## src/rtl/audio_sample_decimator_pkg.sv

```systemverilog
// Shared encodings and widths for the audio sample decimator.
// Holds the FSM state encoding, sample/output widths and a timer sizing helper.
package audio_sample_decimator_pkg;

    localparam int SAMPLE_W = 16;
    localparam int OUT_W    = 8;
    localparam int DROP_W   = 8;

    typedef enum logic [1:0] {
        ST_IDLE    = 2'd0,
        ST_RUN     = 2'd1,
        ST_PULSE   = 2'd2,
        ST_HOLDOFF = 2'd3
    } state_e;

    // One shared down-counter serves both the pulse and holdoff windows; it
    // only ever holds values up to (window length - 1).
    function automatic int tmr_width(input int pulse_cycles, input int holdoff_cycles);
        int m;
        m = (pulse_cycles > holdoff_cycles) ? pulse_cycles : holdoff_cycles;
        return (m > 1) ? $clog2(m) : 1;
    endfunction

endpackage

```

## src/rtl/audio_sample_decimator_rise_edge_detect.sv

```systemverilog
// Purpose: flags the first cycle a level input is seen high.
// Latency: rise is combinational from d against a one-cycle registered copy.
// Backpressure: none; the history flop updates every cycle regardless of consumers.
module rise_edge_detect (
    input  logic clk,
    input  logic reset,
    input  logic d,
    output logic rise
);

    logic d_prev_q;
    logic d_prev_d;

    always_comb begin
        d_prev_d = d;
    end

    always_ff @(posedge clk or posedge reset) begin
        if (reset) begin
            d_prev_q <= 1'b0;
        end else begin
            d_prev_q <= d_prev_d;
        end
    end

    assign rise = d & ~d_prev_q;

endmodule

```

## src/rtl/audio_sample_decimator.sv

```systemverilog
// Purpose: averages blocks of 2**LOG2_DECIM samples and publishes the 8-bit mean with an interrupt pulse.
// Latency: outputs update the cycle after the edge that captures the block's last strobe rise.
// Backpressure: none upstream; blocks finishing while the pulse/holdoff window is open are counted as drops.
module audio_sample_decimator
    import audio_sample_decimator_pkg::*;
#(
    parameter int LOG2_DECIM     = 2,
    parameter int PULSE_CYCLES   = 4,
    parameter int HOLDOFF_CYCLES = 64
) (
    input  logic                clk,
    input  logic                reset,
    input  logic                enable,
    input  logic                sample_strobe,
    input  logic [SAMPLE_W-1:0] sample_in,
    output logic [OUT_W-1:0]    sample_out,
    output logic                interrupt_event,
    output logic [DROP_W-1:0]   dropped_count,
    output logic                busy
);

    localparam int ACC_W = SAMPLE_W + LOG2_DECIM;
    localparam int CNT_W = (LOG2_DECIM > 0) ? LOG2_DECIM : 1;
    localparam int TMR_W = tmr_width(PULSE_CYCLES, HOLDOFF_CYCLES);

    localparam logic [CNT_W-1:0] CNT_LAST    = CNT_W'((1 << LOG2_DECIM) - 1);
    localparam logic [TMR_W-1:0] PULSE_LOAD  = TMR_W'(PULSE_CYCLES - 1);
    localparam logic [TMR_W-1:0] HOLDOFF_LOAD = TMR_W'(HOLDOFF_CYCLES - 1);

    state_e                   state_q, state_d;
    logic signed [ACC_W-1:0]  acc_q, acc_d;
    logic [CNT_W-1:0]         cnt_q, cnt_d;
    logic [TMR_W-1:0]         tmr_q, tmr_d;
    logic [OUT_W-1:0]         out_q, out_d;
    logic                     irq_q, irq_d;
    logic [DROP_W-1:0]        drop_q, drop_d;
    logic                     busy_q, busy_d;

    logic                     stb_rise;
    logic signed [ACC_W-1:0]  sample_ext;
    logic signed [ACC_W-1:0]  sum_next;
    logic [OUT_W-1:0]         mean;
    logic                     take;
    logic                     blk_done;

    rise_edge_detect u_stb_edge (
        .clk   (clk),
        .reset (reset),
        .d     (sample_strobe),
        .rise  (stb_rise)
    );

    assign sample_ext = ACC_W'($signed(sample_in));
    assign sum_next   = acc_q + sample_ext;
    // Top 8 bits of the sum: arithmetic divide by 2**LOG2_DECIM, then drop 8 LSBs (floor).
    assign mean       = sum_next[SAMPLE_W-1+LOG2_DECIM -: OUT_W];

    always_comb begin
        state_d  = state_q;
        acc_d    = acc_q;
        cnt_d    = cnt_q;
        tmr_d    = tmr_q;
        out_d    = out_q;
        irq_d    = irq_q;
        drop_d   = drop_q;
        busy_d   = busy_q;
        take     = enable && (state_q != ST_IDLE) && stb_rise;
        blk_done = take && (cnt_q == CNT_LAST);

        if (take) begin
            if (blk_done) begin
                acc_d = '0;
                cnt_d = '0;
            end else begin
                acc_d = sum_next;
                cnt_d = cnt_q + CNT_W'(1);
            end
        end

        if (!enable) begin
            state_d = ST_IDLE;
            irq_d   = 1'b0;
            acc_d   = '0;
            cnt_d   = '0;
            tmr_d   = '0;
        end else begin
            unique case (state_q)
                ST_IDLE: begin
                    state_d = ST_RUN;
                end
                ST_RUN: begin
                    if (blk_done) begin
                        out_d   = mean;
                        irq_d   = 1'b1;
                        tmr_d   = PULSE_LOAD;
                        state_d = ST_PULSE;
                    end
                end
                ST_PULSE: begin
                    if (tmr_q == '0) begin
                        irq_d = 1'b0;
                        if (HOLDOFF_CYCLES == 0) begin
                            state_d = ST_RUN;
                        end else begin
                            tmr_d   = HOLDOFF_LOAD;
                            state_d = ST_HOLDOFF;
                        end
                    end else begin
                        tmr_d = tmr_q - TMR_W'(1);
                    end
                end
                ST_HOLDOFF: begin
                    if (tmr_q == '0) begin
                        state_d = ST_RUN;
                    end else begin
                        tmr_d = tmr_q - TMR_W'(1);
                    end
                end
                default: begin
                    state_d = ST_IDLE;
                end
            endcase

            // Only a block finishing in RUN is published; anything else is a drop.
            if (blk_done && (state_q != ST_RUN) && (drop_q != '1)) begin
                drop_d = drop_q + DROP_W'(1);
            end
        end

        busy_d = (state_d == ST_PULSE) || (state_d == ST_HOLDOFF);
    end

    always_ff @(posedge clk or posedge reset) begin
        if (reset) begin
            state_q <= ST_IDLE;
            acc_q   <= '0;
            cnt_q   <= '0;
            tmr_q   <= '0;
            out_q   <= '0;
            irq_q   <= 1'b0;
            drop_q  <= '0;
            busy_q  <= 1'b0;
        end else begin
            state_q <= state_d;
            acc_q   <= acc_d;
            cnt_q   <= cnt_d;
            tmr_q   <= tmr_d;
            out_q   <= out_d;
            irq_q   <= irq_d;
            drop_q  <= drop_d;
            busy_q  <= busy_d;
        end
    end

    assign sample_out      = out_q;
    assign interrupt_event = irq_q;
    assign dropped_count   = drop_q;
    assign busy            = busy_q;

endmodule

```

## config.mk

```make
export PLATFORM = ihp-sg13g2
export DESIGN_NAME = audio_sample_decimator
export DESIGN_NICKNAME = d
export VERILOG_FILES = /design/src/rtl/audio_sample_decimator_pkg.sv /design/src/rtl/audio_sample_decimator_rise_edge_detect.sv /design/src/rtl/audio_sample_decimator.sv
export SDC_FILE = /design/constraint.sdc
export NUM_CORES = 1
export LEC_CHECK = 0
export BUFFER_PORTS_ARGS = -buffer_cell sg13g2_buf_2
export CORE_MARGIN = 25
export CORE_UTILIZATION = 50
export CTS_BUF_LIST = sg13g2_buf_4 sg13g2_buf_8 sg13g2_buf_16
export CTS_CLUSTER_DIAMETER = 40
export DETAILED_ROUTE_END_ITERATION = 7
export PLACE_DENSITY = 0.81
export SETUP_SLACK_MARGIN = 0.05
export SLEW_MARGIN = 15
export SYNTH_ARGS = -nofsm -noshare
export SYNTH_HDL_FRONTEND = slang
export SYNTH_SLANG_ARGS = --single-unit
export TNS_END_PERCENT = 100
```

## constraint.sdc

```tcl
create_clock -name clk -period 4.4 [get_ports clk]
set_input_delay 0.22 -clock clk [delete_from_list [all_inputs] [get_ports clk]]
set_output_delay 0.22 -clock clk [all_outputs]
set_load 0.02 [all_outputs]
```

After elaboration in Yosys (flattened, before gate mapping) --
Index checks and enable logic that the tools add are counted.
Word-level totals: register bits 47, output and inout bits 18, input bits 20, logic and storage cells 62
Cells by class: add/subtract/negate cells 4, multiplexer cells 20, equality and inequality tests 14, bitwise operators 2, reduce and logical (&&, ||, !) cells 13
Operator list (count):
- two-way mux 18 bit | 3
- two-way mux 6 bit | 4
- adder 18 x 16 -> 18 bit | 1
- one-hot mux 6 bit (3 select lines) | 1
- two-way mux 2 bit | 7
- equality test 2 bit, second input constant | 5
- != test 3 bit, second input constant | 3
- AND reduction 3 bit | 3
- adder 8 x 1 -> 8 bit, second input constant | 1
- != test 8 bit, second input constant | 1
- one-hot mux 2 bit (4 select lines) | 1
- logical NOT 6 bit | 1
- subtractor 6 x 1 -> 6 bit, second input constant | 1
- logical AND 1 bit | 5
- != test 2 x 1 -> 1 bit, second input constant | 2
- != test 4 x 1 -> 1 bit, second input constant | 1
- two-way mux 1 bit | 3
- != test 3 x 1 -> 1 bit, second input constant | 1
- adder 2 x 1 -> 2 bit, second input constant | 1
- equality test 2 x 1 -> 1 bit, second input constant | 1
- logical NOT 2 bit | 1
- one-hot mux 1 bit (2 select lines) | 1
- AND reduction 2 bit | 1
- nonzero test 2 bit | 1
- other kinds (3) | 3

Longest topological paths before layout --
Gate-level depths: netlist of the first run.
depth after elaboration 9, depth in mapped cells 10, mapped depth without buffers 9

Cells and area by module --
From an unflattened synthesis of the first run, not the netlist that was laid out.
Second synthesis, totals: cell total of the unflattened synthesis 411, area total of the unflattened synthesis 5927.2 µm²
By module, submodules not included:
- audio_sample_decimator | cells an instance 408, area an instance 5860.1 µm², times used 1, seq. area each 2204.5 µm²
- rise_edge_detect | cells an instance 3, area an instance 67.1 µm², times used 1, seq. area each 49.0 µm²

Least setup slack after synthesis of the first run --
Ideal clock, no wire load.
kind input to register, start point input sample_in[7], end point register acc_q[16], required time 4281 ps, slack 2629 ps, cell stages on the path 10, setup time 119 ps, arrival time 1652 ps, buffers on the path 1, cell sequence buf_8 > xor2_1 > and3_1 > o21ai_1 > or4_1 > a221oi_1 > a221oi_1 > mux2_1 > a21o_1 > a21o_1
Between the ends: cells in the longest elaborated chain, start to end 4
RTL lines:
- start, declared | line audio_sample_decimator.sv:15 | input logic [SAMPLE_W-1:0] sample_in,
- adder 18 x 16 -> 18 bit | line audio_sample_decimator.sv:54 | assign sum_next = acc_q + sample_ext;
- two-way mux 18 bit | line audio_sample_decimator.sv:71 | if (blk_done) begin
- two-way mux 18 bit | line audio_sample_decimator.sv:70 | if (take) begin
- two-way mux 18 bit | line audio_sample_decimator.sv:80 | if (!enable) begin
- end signal, assigned | line audio_sample_decimator.sv:136 | acc_q <= '0;
- end signal, assigned | line audio_sample_decimator.sv:145 | acc_q <= acc_d;
- end, declared | line audio_sample_decimator.sv:31 | logic signed [ACC_W-1:0] acc_q, acc_d;
Every way passes these cells. The select of a mux whose other input is x is not followed. A chain may end at the register's enable or synchronous reset.

Worst setup path in the final report of the first run --
start point register acc_q[6], end point register acc_q[16]
Between the ends: cells in the longest elaborated chain, start to end 4
RTL lines (line):
- adder 18 x 16 -> 18 bit | audio_sample_decimator.sv:54
- two-way mux 18 bit | audio_sample_decimator.sv:71
- two-way mux 18 bit | audio_sample_decimator.sv:70
- two-way mux 18 bit | audio_sample_decimator.sv:80
Every way passes these cells. The select of a mux whose other input is x is not followed.

==> summary.txt, run 1 <==
Synth
  – Netlist cell types: 28
  – Area leader, netlist: dfrbpq_1
  – Synth warn: 1
  – Area contributors post-synth: dfrbpq_1, o21ai_1, nand2_1
  – Post-synth top area share: 0.425
  – Seq cells post-synth: 46
  – Largest family of logic cells by synthesized area: simple AND/OR/NAND/NOR gates
  – Post-synth net total: 384
  – Simple-Gate Fraction of Synth Area: 0.264
  – Synthesized area: 5300 um2
  – Post-synthesis mux area share: 0.0240
  – XOR/XNOR Fraction of Synth Area: 0.0904
  – Avg Cell Area, Syn: 14.6 um2
  – Sequential area share after synthesis: 0.425
  – Post-synthesis cell count: 364
  – Post-synthesis compound-gate area fraction: 0.165

STA
  – Final setup vio count: 0
  – Max-fanout violation count: 0
  – Max_slew headroom: 0.875
  – Unrepaired setup endpoints after global routing: no
  – Crit path time final: 1980 ps
  – Max Slew Vio Count: 0
  – Final Hold Vio Count: 0
  – Worst-margin pin slew: 313 ps
  – Clock Skews: 6.12 ps
  – FMAX: 504 MHz
  – Final period utilization: 0.451
  – Final setup TNS: 0 ps
  – Worst hold margin: 75.4 ps

Critical path
  – Critical Path Sink Type: register
  – CP Launch Type: register
  – Crit path buffers/inverters: 0
  – Cells along the critical path: or2_1 > and3_1 > o21ai_1 > or4_1 > a221oi_1 > a221oi_1 > mux2_1 > a21o_1 > a21o_1
  – Largest stage delay on the critical path: 310 ps
  – Delay-heaviest family, CP: compound AO/OA/AOI/OAI gates
  – Slowest cell on crit path: a221oi_1
  – Crit path DAT: 2110 ps
  – Worst endpoint required time: 4520 ps
  – Crit path max fanout: 5
  – WS Path Type: register to register

Die
  – Die height: 153 um
  – Die width: 153 um
  – Core Footprint: 10,000 um2
  – DIE AREA: 23,400 um2
  – N_taps: 0
  – Row Count: 26
  – Initial Util: 0.527
  – Boundary Pins: 38

Global routing
  – All-Layer GR Usage: 0.0557
  – Initial antenna violation count: 0
  – Grt total ovfl: 0
  – Largest net degree at the start of global routing: 9
  – First-pass GRT wire length: 15,300 um
  – Vias in the first global route: 2,609

Clock tree
  – Skew-Pair Late Insertion Delay: 230 ps
  – Max Root-Sink Buffers: 2
  – CTS tree: done
  – H-Tree Depth: 3
  – Cts hold-fix bufs: 0
  – CTS Buf Count: 9
  – # resized after CTS: 0
  – Clock-pin slew on the worst setup and hold paths: 50 ps
  – Post-CTS setup buffer count: 0
  – Sink Count: 46
  – CTS root buf: buf_4

Route
  – Metal2 WL: 5050 um
  – 1st-iter DRT viols: 203
  – DR pass1 iterations: 4
  – Post-DRT Antenna Nets: 0
  – Post-Route WL: 9330 um
  – Metal3 WL: 4060 um
  – Metal4 wire len: 219 um
  – DRC viols: 0
  – Via count: 2,595
  – Wire length per cell: 22.1 um
  – Via/cell ratio: 6.13

Placed design
  – Placer Congestion: 0.509
  – Cell Area, Placed: 5700 um2
  – DP HPWL: 7490 um
  – IO Port Bufs: 37

Pwr
  – Max VDD drop: 1.64 mV
  – Pwr Total: 813 uW
  – Leakage: 286 nW
  – Pwr per Cell Area: 139 nW/um2

Cells and area
  – Layout cell share with drive strength beyond 1: 0.111
  – N_diodes: 0
  – P&R area growth vs syn: 10.2%
  – Final Util: 0.581
  – Post-route design area: 5840 um2
  – Post-layout nets: 443

Status
  – Status: finished clean

Flow run
  – Max-cap violations: 0

Worst hold path
  – Min-Delay Path Class: input port to register
## routing by layer
layer,up-vias,global-route usage,share of wire
Metal5,-,0,0
Metal4,0,0,0.023
Metal3,49,0.0822,0.44
Metal2,1143,0.148,0.54
Metal1,1403,-,-
## power by group
group	switching (mW)	internal [mW]
clock network	0.0877	0.0764
logic	0.0420	0.0291
registers	0.00608	0.571
## state kept, by name, summed over array words and instances (netlist names)
register and cells:
acc_q 18, dropped_count 8, sample_out 8, tmr_q 6
cnt_q 2, busy 1, interrupt_event 1, state_q 1
u_stb_edge.d_prev_q 1
## kinds of logic after synthesis
logic type / Yosys count
AOI/OAI and AO/OA: 90
xor gates and xnor gates: 33
DFF: 46
buffers and inverters: 24
muxes: 7
and+or+nand+nor: 164
## synth_stat cells, drive strengths merged
library cell	count
nand2b	10
or2	5
or3	4
nand2	47
nor2b	5
nor3	15
and4	2
o21ai	53
a221oi	4
nand3b	2
and3	5
dfrbpq	46
mux2	7
inv	14
a21o	5
nand3	9
nor2	42
nor4	3
and2	12
xor2	12
or4	1
buf	10
nand4	2
a21oi	18
a22oi	10
xnor2	21
## path summary, 6_finish.rpt
check	startpoint	endpoint	slack, ps	depth (start not counted)
worst min-delay path	sample_strobe	u_stb_edge.d_prev_q$_DFF_PP0_	80	1
worst max-delay path	acc_q[6]$_DFFE_PP0P_	acc_q[16]$_DFFE_PP0P_	2420	9
min in group asynchronous	reset	tmr_q[5]$_DFFE_PP0P_	320	2
worst max register to register	acc_q[6]$_DFFE_PP0P_	acc_q[16]$_DFFE_PP0P_	2420	9
max in group asynchronous	reset	sample_out[3]$_DFFE_PP0P_	3290	5
worst min register to register	sample_out[3]$_DFFE_PP0P_	sample_out[3]$_DFFE_PP0P_	280	2
## through the flow
stage | worst slack [ps] | instances
6_report | 2420 | 423
2_1_floorplan | 2630 | 364
4_1_cts | 2420 | 423
3_3_place_gp | 2440 | 412
3_5_place_dp | 2360 | 412
5_1_grt | 2230 | 423
## area by class of cell
| cell class | count | area [um2] |
|---|---|---|
| fill | 569 | 4210 |
| multi-input combinational | 294 | 2880 |
| sequential | 46 | 2250 |
| timing repair buffer | 58 | 488 |
| clock buffer | 9 | 131 |
| inverter | 14 | 76.2 |
| clock inverter | 2 | 10.9 |
## placed cells by master (no fill, tap or decap), types with 14 or more instances in the layout
| cell type | netlist | routed |
|---|---|---|
| o21ai_1 | 53 | 53 |
| nand2_1 | 47 | 47 |
| dfrbpq_1 | 46 | 46 |
| nor2_1 | 42 | 42 |
| buf_2 | 0 | 37 |
| xnor2_1 | 21 | 21 |
| buf_1 | 9 | 21 |
| a21oi_1 | 18 | 18 |
| inv_1 | 14 | 16 |
| nor3_1 | 14 | 14 |
(Power assumes the default switching activity.)
==> inputs of run 2 (changes only) <==
--- a/config.mk
+++ b/config.mk
@@ -5,13 +5,14 @@
 export SDC_FILE = /design/constraint.sdc
 export NUM_CORES = 1
 export LEC_CHECK = 0
+export ABC_AREA = 1
 export BUFFER_PORTS_ARGS = -buffer_cell sg13g2_buf_2
 export CORE_MARGIN = 25
 export CORE_UTILIZATION = 50
 export CTS_BUF_LIST = sg13g2_buf_4 sg13g2_buf_8 sg13g2_buf_16
 export CTS_CLUSTER_DIAMETER = 40
 export DETAILED_ROUTE_END_ITERATION = 7
-export PLACE_DENSITY = 0.81
+export PLACE_DENSITY = 0.85
 export SETUP_SLACK_MARGIN = 0.05
 export SLEW_MARGIN = 15
 export SYNTH_ARGS = -nofsm -noshare
==> constraint.sdc (replaced) <==
create_clock -name clk -period 1.65 [get_ports clk]
set_input_delay 0.0825 -clock clk [delete_from_list [all_inputs] [get_ports clk]]
set_output_delay 0.0825 -clock clk [all_outputs]
set_load 0.02 [all_outputs]
==> summary.txt, run 2 <==
Pwr
  – Leakage: 247 nW (-14%)
  – Max VDD drop: 4.24 mV (+160%)
  – Pwr per Cell Area: 397 nW/um2 (+190%)
  – Pwr Total: 2.22 mW (+170%)

Die
  – DIE AREA: 21,600 um2 (-7.8%)
  – Core Footprint: 9070 um2 (-9.7%)
  – Boundary Pins: 38 (unchanged)
  – Row Count: 25 (-3.8%)
  – N_taps: 0 (unchanged)
  – Initial Util: 0.517 (-0.0103)
  – Die height: 147 um (-4.0%)
  – Die width: 147 um (-4.0%)

Worst hold path
  – Min-Delay Path Class: input port to register
  – Hold path cells: 3 (+2)
  – Worst hold endpoint: interrupt_event$_DFFE_PP0P_
  – Hold_sp: enable

Route
  – Via count: 2,416 (-6.9%)
  – Metal2 WL: 5080 um (+0.46%)
  – Post-DRT Antenna Nets: 0 (unchanged)
  – 1st-iter DRT viols: 162 (-20%)
  – Post-Route WL: 8870 um (-4.9%)
  – Top Metal Used: Metal4
  – Via/cell ratio: 5.67 (-7.6%)
  – Wire length per cell: 20.8 um (-5.6%)
  – DRC viols: 0 (unchanged)
  – Metal4 wire len: 272 um (+24%)
  – DR pass1 iterations: 4 (unchanged)
  – Metal3 WL: 3520 um (-13%)

Critical path
  – CP Launch Type: register
  – Largest stage delay on the critical path: 190 ps (-120 ps)
  – Crit path DAT: 1850 ps (-260 ps)
  – R2r worst-path depth: 19 (+10)
  – Worst endpoint required time: 1770 ps (-2750 ps)
  – Reg-to-reg endpoint: sample_out[6]$_DFFE_PP0P_
  – WS Path Type: register to register
  – Slack of the worst reg-to-reg path: -80 ps (-2500 ps)
  – Worst R2R Start: acc_q[0]$_DFFE_PP0P_
  – Crit-path most repeated cell: nand2_2
  – Critical Path Sink Type: register
  – Slowest cell on crit path: dfrbpq_1
  – Cells along the critical path: nand2_2 > o21ai_1 > nand2_2 > nand2_2 > nand2_2 > nand2_2 > nand3_1 > nand2_2 > nand3_1 > nand2_2 > nand2_2 > nand3_1 > nand3_1 > nand2b_1 > nand3_1 > nand2b_1 > nand3_1 > nand3_1 > nand2_1
  – Crit path max fanout: 2 (-3)

Clock tree
  – Max Root-Sink Buffers: 2 (unchanged)
  – CTS tree: done
  – CTS Buf Count: 9 (unchanged)
  – Sink Count: 46 (unchanged)
  – H-Tree Depth: 3 (unchanged)
  – Clock-pin slew on the worst setup and hold paths: 40 ps (about the same)
  – CTS root buf: buf_4
  – Skew-Pair Late Insertion Delay: 230 ps (about the same)

STA
  – Final setup TNS: -521 ps (-521 ps)
  – Final WS setup: -81.1 ps (-2500 ps)
  – Final Hold Vio Count: 0 (unchanged)
  – Max-fanout violation count: 0 (unchanged)
  – Worst hold margin: 48.8 ps (-26.6 ps)
  – Final setup vio count: 10 (+10)
  – Worst-margin pin slew: 238 ps (-74.6 ps)
  – Max_slew headroom: 0.905 (+0.0298)
  – FMAX: 578 MHz (+15%)
  – Final period utilization: 1.05 (+0.598)
  – Clock Skews: 3.73 ps (-2.39 ps)
  – Max Slew Vio Count: 0 (unchanged)
  – Crit path time final: 1730 ps (-253 ps)
  – Unrepaired setup endpoints after global routing: yes

Global routing
  – Largest net degree at the start of global routing: 9 (unchanged)
  – First-pass GRT wire length: 14,200 um (-7.1%)
  – All-Layer GR Usage: 0.0584 (+0.00267)
  – Grt total ovfl: 0 (unchanged)
  – Vias in the first global route: 2,366 (-9.3%)
  – Initial antenna violation count: 0 (unchanged)

Synth
  – Post-synthesis cell count: 331 (-9.1%)
  – Area contributors post-synth: dfrbpq_1, nand2_1, o21ai_1
  – Synth cell count leaders: nand2_1, inv_1, dfrbpq_1, o21ai_1, nand3_1
  – Seq cells post-synth: 46 (unchanged)
  – Sequential area share after synthesis: 0.480 (+0.0551)
  – Avg Cell Area, Syn: 14.2 um2 (-2.6%)
  – Netlist cell types: 27 (-3.6%)
  – Synth warn: 1 (unchanged)
  – Synthesized area: 4690 um2 (-11%)
  – Area leader, netlist: dfrbpq_1
  – Post-synth net total: 351 (-8.6%)
  – Synth Flop Type: dfrbpq_1
  – Top-count cell post-synth: nand2_1
  – Post-synth top area share: 0.480 (+0.0551)

Cells and area
  – Final Util: 0.616 (+0.0351)
  – Max reg flops: 18 (unchanged)
  – N_diodes: 0 (unchanged)
  – Layout cell share with drive strength beyond 1: 0.195 (+0.0837)
  – P&R area growth vs syn: 19.2%
  – Post-layout nets: 446 (+0.68%)
  – Most frequent cells in the layout: nand2_1, inv_1, buf_1
  – Leading cell type in the layout, fill and taps excluded: nand2_1
  – Biggest register: acc_q

Flow run
  – Max-cap violations: 0 (unchanged)

Placed design
  – Placer Congestion: 0.488 (-4.1%)
  – IO Port Bufs: 37 (unchanged)
  – DP HPWL: 6710 um (-10%)

Status
  – Status: complete, but fails checks
  – Failing checks: negative setup slack
## run 2: how the worst max path moves through the flow
stage | end | cells past startpoint | slack (ps) | start
floorplan | sample_out[7]$_DFFE_PP0P_ | 21 | 60 | acc_q[0]$_DFFE_PP0P_
global placement | acc_q[17]$_DFFE_PP0P_ | 21 | 40 | acc_q[0]$_DFFE_PP0P_
detailed placement | acc_q[16]$_DFFE_PP0P_ | 20 | -70 | acc_q[0]$_DFFE_PP0P_
CTS | acc_q[16]$_DFFE_PP0P_ | 20 | 20 | acc_q[0]$_DFFE_PP0P_
global route | acc_q[16]$_DFFE_PP0P_ | 20 | -200 | acc_q[0]$_DFFE_PP0P_
finish | sample_out[6]$_DFFE_PP0P_ | 19 | -80 | acc_q[0]$_DFFE_PP0P_
## run 2: layout make-up
cell class / count / area (um2)
clock inverter: 2 / 10.9
timing repair buffer: 86 / 704
sequential: 46 / 2260
multi-input combinational: 231 / 2190
inverter: 52 / 296
fill: 479 / 3480
clock buffer: 9 / 131
## run 2: layer usage
metal | global-route usage | vias up
Metal1 | - | 1279
Metal2 | 0.162 | 1066
Metal3 | 0.0809 | 71
Metal4 | 0.000426 | 0
Metal5 | 0 | -
## run 2: logic make-up after synthesis
family,after synthesis,share of synthesized area
buffers and inverters,54,0.0665
muxes,5,0.0193
and+or+nand+nor,154,0.271
DFF,46,0.480
AOI/OAI and AO/OA,56,0.113
xor gates and xnor gates,16,0.0495
## run 2: critical path: cells and delay by family (launching register included)
| kind | cells | cell delay, ps |
|---|---|---|
| compound gates | 1 | 140 |
| flops | 1 | 190 |
| simple gates | 18 | 1300 |
## run 2: power breakdown
part,internal (mW),switching [mW],total (mW)
registers,1.53,0.0142,1.54
clock network,0.204,0.243,0.448
logic,0.0947,0.134,0.229
total,1.83,0.392,2.22
## run 2: through the flow
| stage | cells | cell area, um2 | setup WS, ps |
|---|---|---|---|
| 3_3_place_gp | 384 | 5150 | 35.9 |
| 2_1_floorplan | 331 | 4690 | 57.2 |
| 3_5_place_dp | 384 | 5150 | -70.9 |
| 4_1_cts | 421 | 5510 | 24.3 |
| 5_1_grt | 426 | 5590 | -196 |
| 6_report | 426 | 5590 | -81.1 |
## run 2: repair_timing
item,CTS,global route
endpoints found under the hold margin,1,0
pin swaps,6,5
hold buffers,1,0
setup buffers,25,10
resized for setup,9,10
endpoints found under the setup margin,10,25
==> inputs of run 3 (changes only) <==
--- a/config.mk
+++ b/config.mk
@@ -7,12 +7,11 @@
 export LEC_CHECK = 0
 export ABC_AREA = 1
 export BUFFER_PORTS_ARGS = -buffer_cell sg13g2_buf_2
-export CORE_MARGIN = 25
 export CORE_UTILIZATION = 50
 export CTS_BUF_LIST = sg13g2_buf_4 sg13g2_buf_8 sg13g2_buf_16
 export CTS_CLUSTER_DIAMETER = 40
 export DETAILED_ROUTE_END_ITERATION = 7
-export PLACE_DENSITY = 0.85
+export PLACE_DENSITY = 0.82
 export SETUP_SLACK_MARGIN = 0.05
 export SLEW_MARGIN = 15
 export SYNTH_ARGS = -nofsm -noshare
==> constraint.sdc (replaced) <==
create_clock -name clk -period 2.14 [get_ports clk]
set_input_delay 0.107 -clock clk [delete_from_list [all_inputs] [get_ports clk]]
set_output_delay 0.107 -clock clk [all_outputs]
set_load 0.02 [all_outputs]
==> summary.txt, run 3 (same netlist as run 2, synthesis figures left out) <==
Status
  – Status: finished clean

STA
  – Crit path time final: 1840 ps (+111 ps)
  – Final setup TNS: 0 ps (+521 ps)
  – Max Slew Vio Count: 0 (unchanged)
  – FMAX: 543 MHz (-6.0%)
  – Worst-margin pin slew: 326 ps (+87.9 ps)
  – Final period utilization: 0.861 (-0.188)
  – Final Hold Vio Count: 0 (unchanged)
  – Max-fanout violation count: 0 (unchanged)
  – Final setup vio count: 0 (-10)
  – Max_slew headroom: 0.870 (-0.0351)
  – Clock Skews: 8.05 ps (+4.32 ps)
  – Unrepaired setup endpoints after global routing: no

Global routing
  – Busiest grt layer: Metal2
  – Metal2 usage: 0.181 (+0.0190)
  – First-pass GRT wire length: 13,100 um (-7.7%)
  – Initial antenna violation count: 0 (unchanged)
  – Vias in the first global route: 2,217 (-6.3%)
  – All-Layer GR Usage: 0.0658 (+0.00743)
  – Largest net degree at the start of global routing: 9 (unchanged)
  – Grt total ovfl: 0 (unchanged)
  – GRT Metal4 Usage: 0.000542 (+0.000116)
  – Metal3 Use GR: 0.0931 (+0.0122)

Critical path
  – Slack of the worst reg-to-reg path: 300 ps (+380 ps)
  – WS Path Type: register to register
  – Cells along the critical path: nand2_2 > o21ai_1 > nand2_2 > nand2_2 > nand2_1 > nand2_1 > nand3_1 > nand2_2 > nand3_1 > nand2_2 > nand2_2 > nand3_1 > nand3_1 > nand2b_1 > nand3_1 > nand2b_1 > nand3_1 > nand3_1 > nand2_1
  – Worst endpoint required time: 2240 ps (+470 ps)
  – Crit path max fanout: 4 (+2)
  – Largest stage delay on the critical path: 200 ps (about the same)
  – Delay-heaviest family, CP: simple AND/OR/NAND/NOR gates
  – Crit path DAT: 1950 ps (+100 ps)
  – Crit-path most repeated cell: nand3_1
  – Critical Path Sink Type: register
  – Slowest cell on crit path: dfrbpq_1
  – CP Launch Type: register
  – Crit path buffers/inverters: 0 (unchanged)

Cells and area
  – Leading cell type in the layout, fill and taps excluded: nand2_1
  – Biggest register: acc_q
  – Post-layout nets: 410 (-8.1%)
  – P&R area growth vs syn: 12.1%
  – N_diodes: 0 (unchanged)
  – Max reg flops: 18 (unchanged)
  – Final Util: 0.577 (-0.0395)
  – Layout cell share with drive strength beyond 1: 0.162 (-0.0333)
  – Most frequent cells in the layout: nand2_1, inv_1, dfrbpq_1

Route
  – DR pass1 iterations: 4 (unchanged)
  – Post-DRT Antenna Nets: 0 (unchanged)
  – Via count: 2,272 (-6.0%)
  – Post-Route WL: 7830 um (-12%)
  – 1st-iter DRT viols: 156 (-3.7%)
  – Wire length per cell: 20.1 um (-3.6%)
  – DRC viols: 0 (unchanged)
  – Via/cell ratio: 5.83 (+2.7%)

Pwr
  – Cell Int Power: 1.39 mW (-24%)
  – Sequential share of power: 0.711 (+0.016)
  – Leakage: 261 nW (+5.9%)
  – Pwr Total: 1.67 mW (-25%)
  – Logic pwr share: 0.087 (-0.016)
  – Switching Share: 0.167 (-0.00923)
  – Switch Pwr: 280 uW (-29%)
  – Pwr per Cell Area: 318 nW/um2 (-20%)
  – Max VDD drop: 2.20 mV (-48%)
  – Clock share of power: 0.202 (about the same)

Die
  – DIE AREA: 17,400 um2 (-19%)
  – Initial Util: 0.514 (-0.00257)
  – N_taps: 0 (unchanged)
  – Die height: 132 um (-10%)
  – Core Footprint: 9120 um2 (+0.50%)
  – Boundary Pins: 38 (unchanged)
  – Die width: 132 um (-10%)
  – Row Count: 25 (unchanged)

Worst hold path
  – Min-Delay Path Class: input port to register

Clock tree
  – CTS tree: done
  – Post-CTS setup buffer count: 0 (-100%)
  – Clock-pin slew on the worst setup and hold paths: 50 ps (about the same)
  – Max Root-Sink Buffers: 2 (unchanged)
  – H-Tree Depth: 3 (unchanged)
  – Skew-Pair Late Insertion Delay: 230 ps (about the same)
  – Sink Count: 46 (unchanged)
  – CTS root buf: buf_4
  – CTS Buf Count: 9 (unchanged)

Placed design
  – DP HPWL: 6200 um (-7.7%)
  – Placer Congestion: 0.456 (-6.6%)
  – IO Port Bufs: 37 (unchanged)

Flow run
  – Max-cap violations: 0 (unchanged)
-- run 3: cell types whose count changed in the layout (fill, tap and decap cells not counted), sizes merged --
cell  before  now
buf       94   58
-- run 3: path summary, 6_finish.rpt --
path	endpoint	startpoint	cells after the start
setup / recovery	sample_out[6]$_DFFE_PP0P_	acc_q[0]$_DFFE_PP0P_	19
hold / removal	interrupt_event$_DFFE_PP0P_	enable	3
setup reg to reg	sample_out[6]$_DFFE_PP0P_	acc_q[0]$_DFFE_PP0P_	19
hold reg to reg	tmr_q[2]$_DFFE_PP0P_	tmr_q[2]$_DFFE_PP0P_	2
max in group asynchronous	sample_out[6]$_DFFE_PP0P_	reset	5
min in group asynchronous	acc_q[4]$_DFFE_PP0P_	reset	2
-- run 3: timing repair --
action / in CTS / in global routing
hold buffers: 1 / 0
hold endpoints to repair: 1 / 0
endpoints found under the setup margin: 0 / 0
gates resized for setup: 0 / 0
-- run 3: tightest hold or removal path, delay by kind of cell --
family | cells | cell delay, ps
buf+inv | 2 | 130
compound gates | 1 | 30
-- run 3: cell type report --
type | instances | area [um2]
Clock buffer | 9 | 131
Timing Repair Buffer | 50 | 443
Multi-Input combinational cell | 231 | 2120
Clock inverter | 2 | 10.9
Inverter | 52 | 296
Fill cell | 518 | 3860
Sequential cell | 46 | 2250
-- run 3: layer usage --
metal   routed length (um)  vias up
Metal2                4190      997
Metal3                3250       67
Metal4                 382        0
Metal1                   -     1208
Metal5                   0        -
-- run 3: power by group through the flow --
stage | combinational, mW | sequential (mW) | clock [mW]
CTS | 0.146 | 1.19 | 0.354
finish | 0.146 | 1.19 | 0.338
global route | 0.167 | 1.19 | 0.390
global placement | 0.139 | 1.20 | 0
detailed placement | 0.143 | 1.20 | 0
floorplan | 0.101 | 1.20 | 0
-- run 3: metrics by stage --
stage          worst slack (ps)  hold slack [ps]  cells  area, um2
2_1_floorplan               529              139    331       4690
3_3_place_gp                437              210    378       5100
3_5_place_dp                314              212    378       5100
4_1_cts                     307             59.9    390       5260
5_1_grt                    82.4             57.4    390       5260
6_report                    298             72.0    390       5260
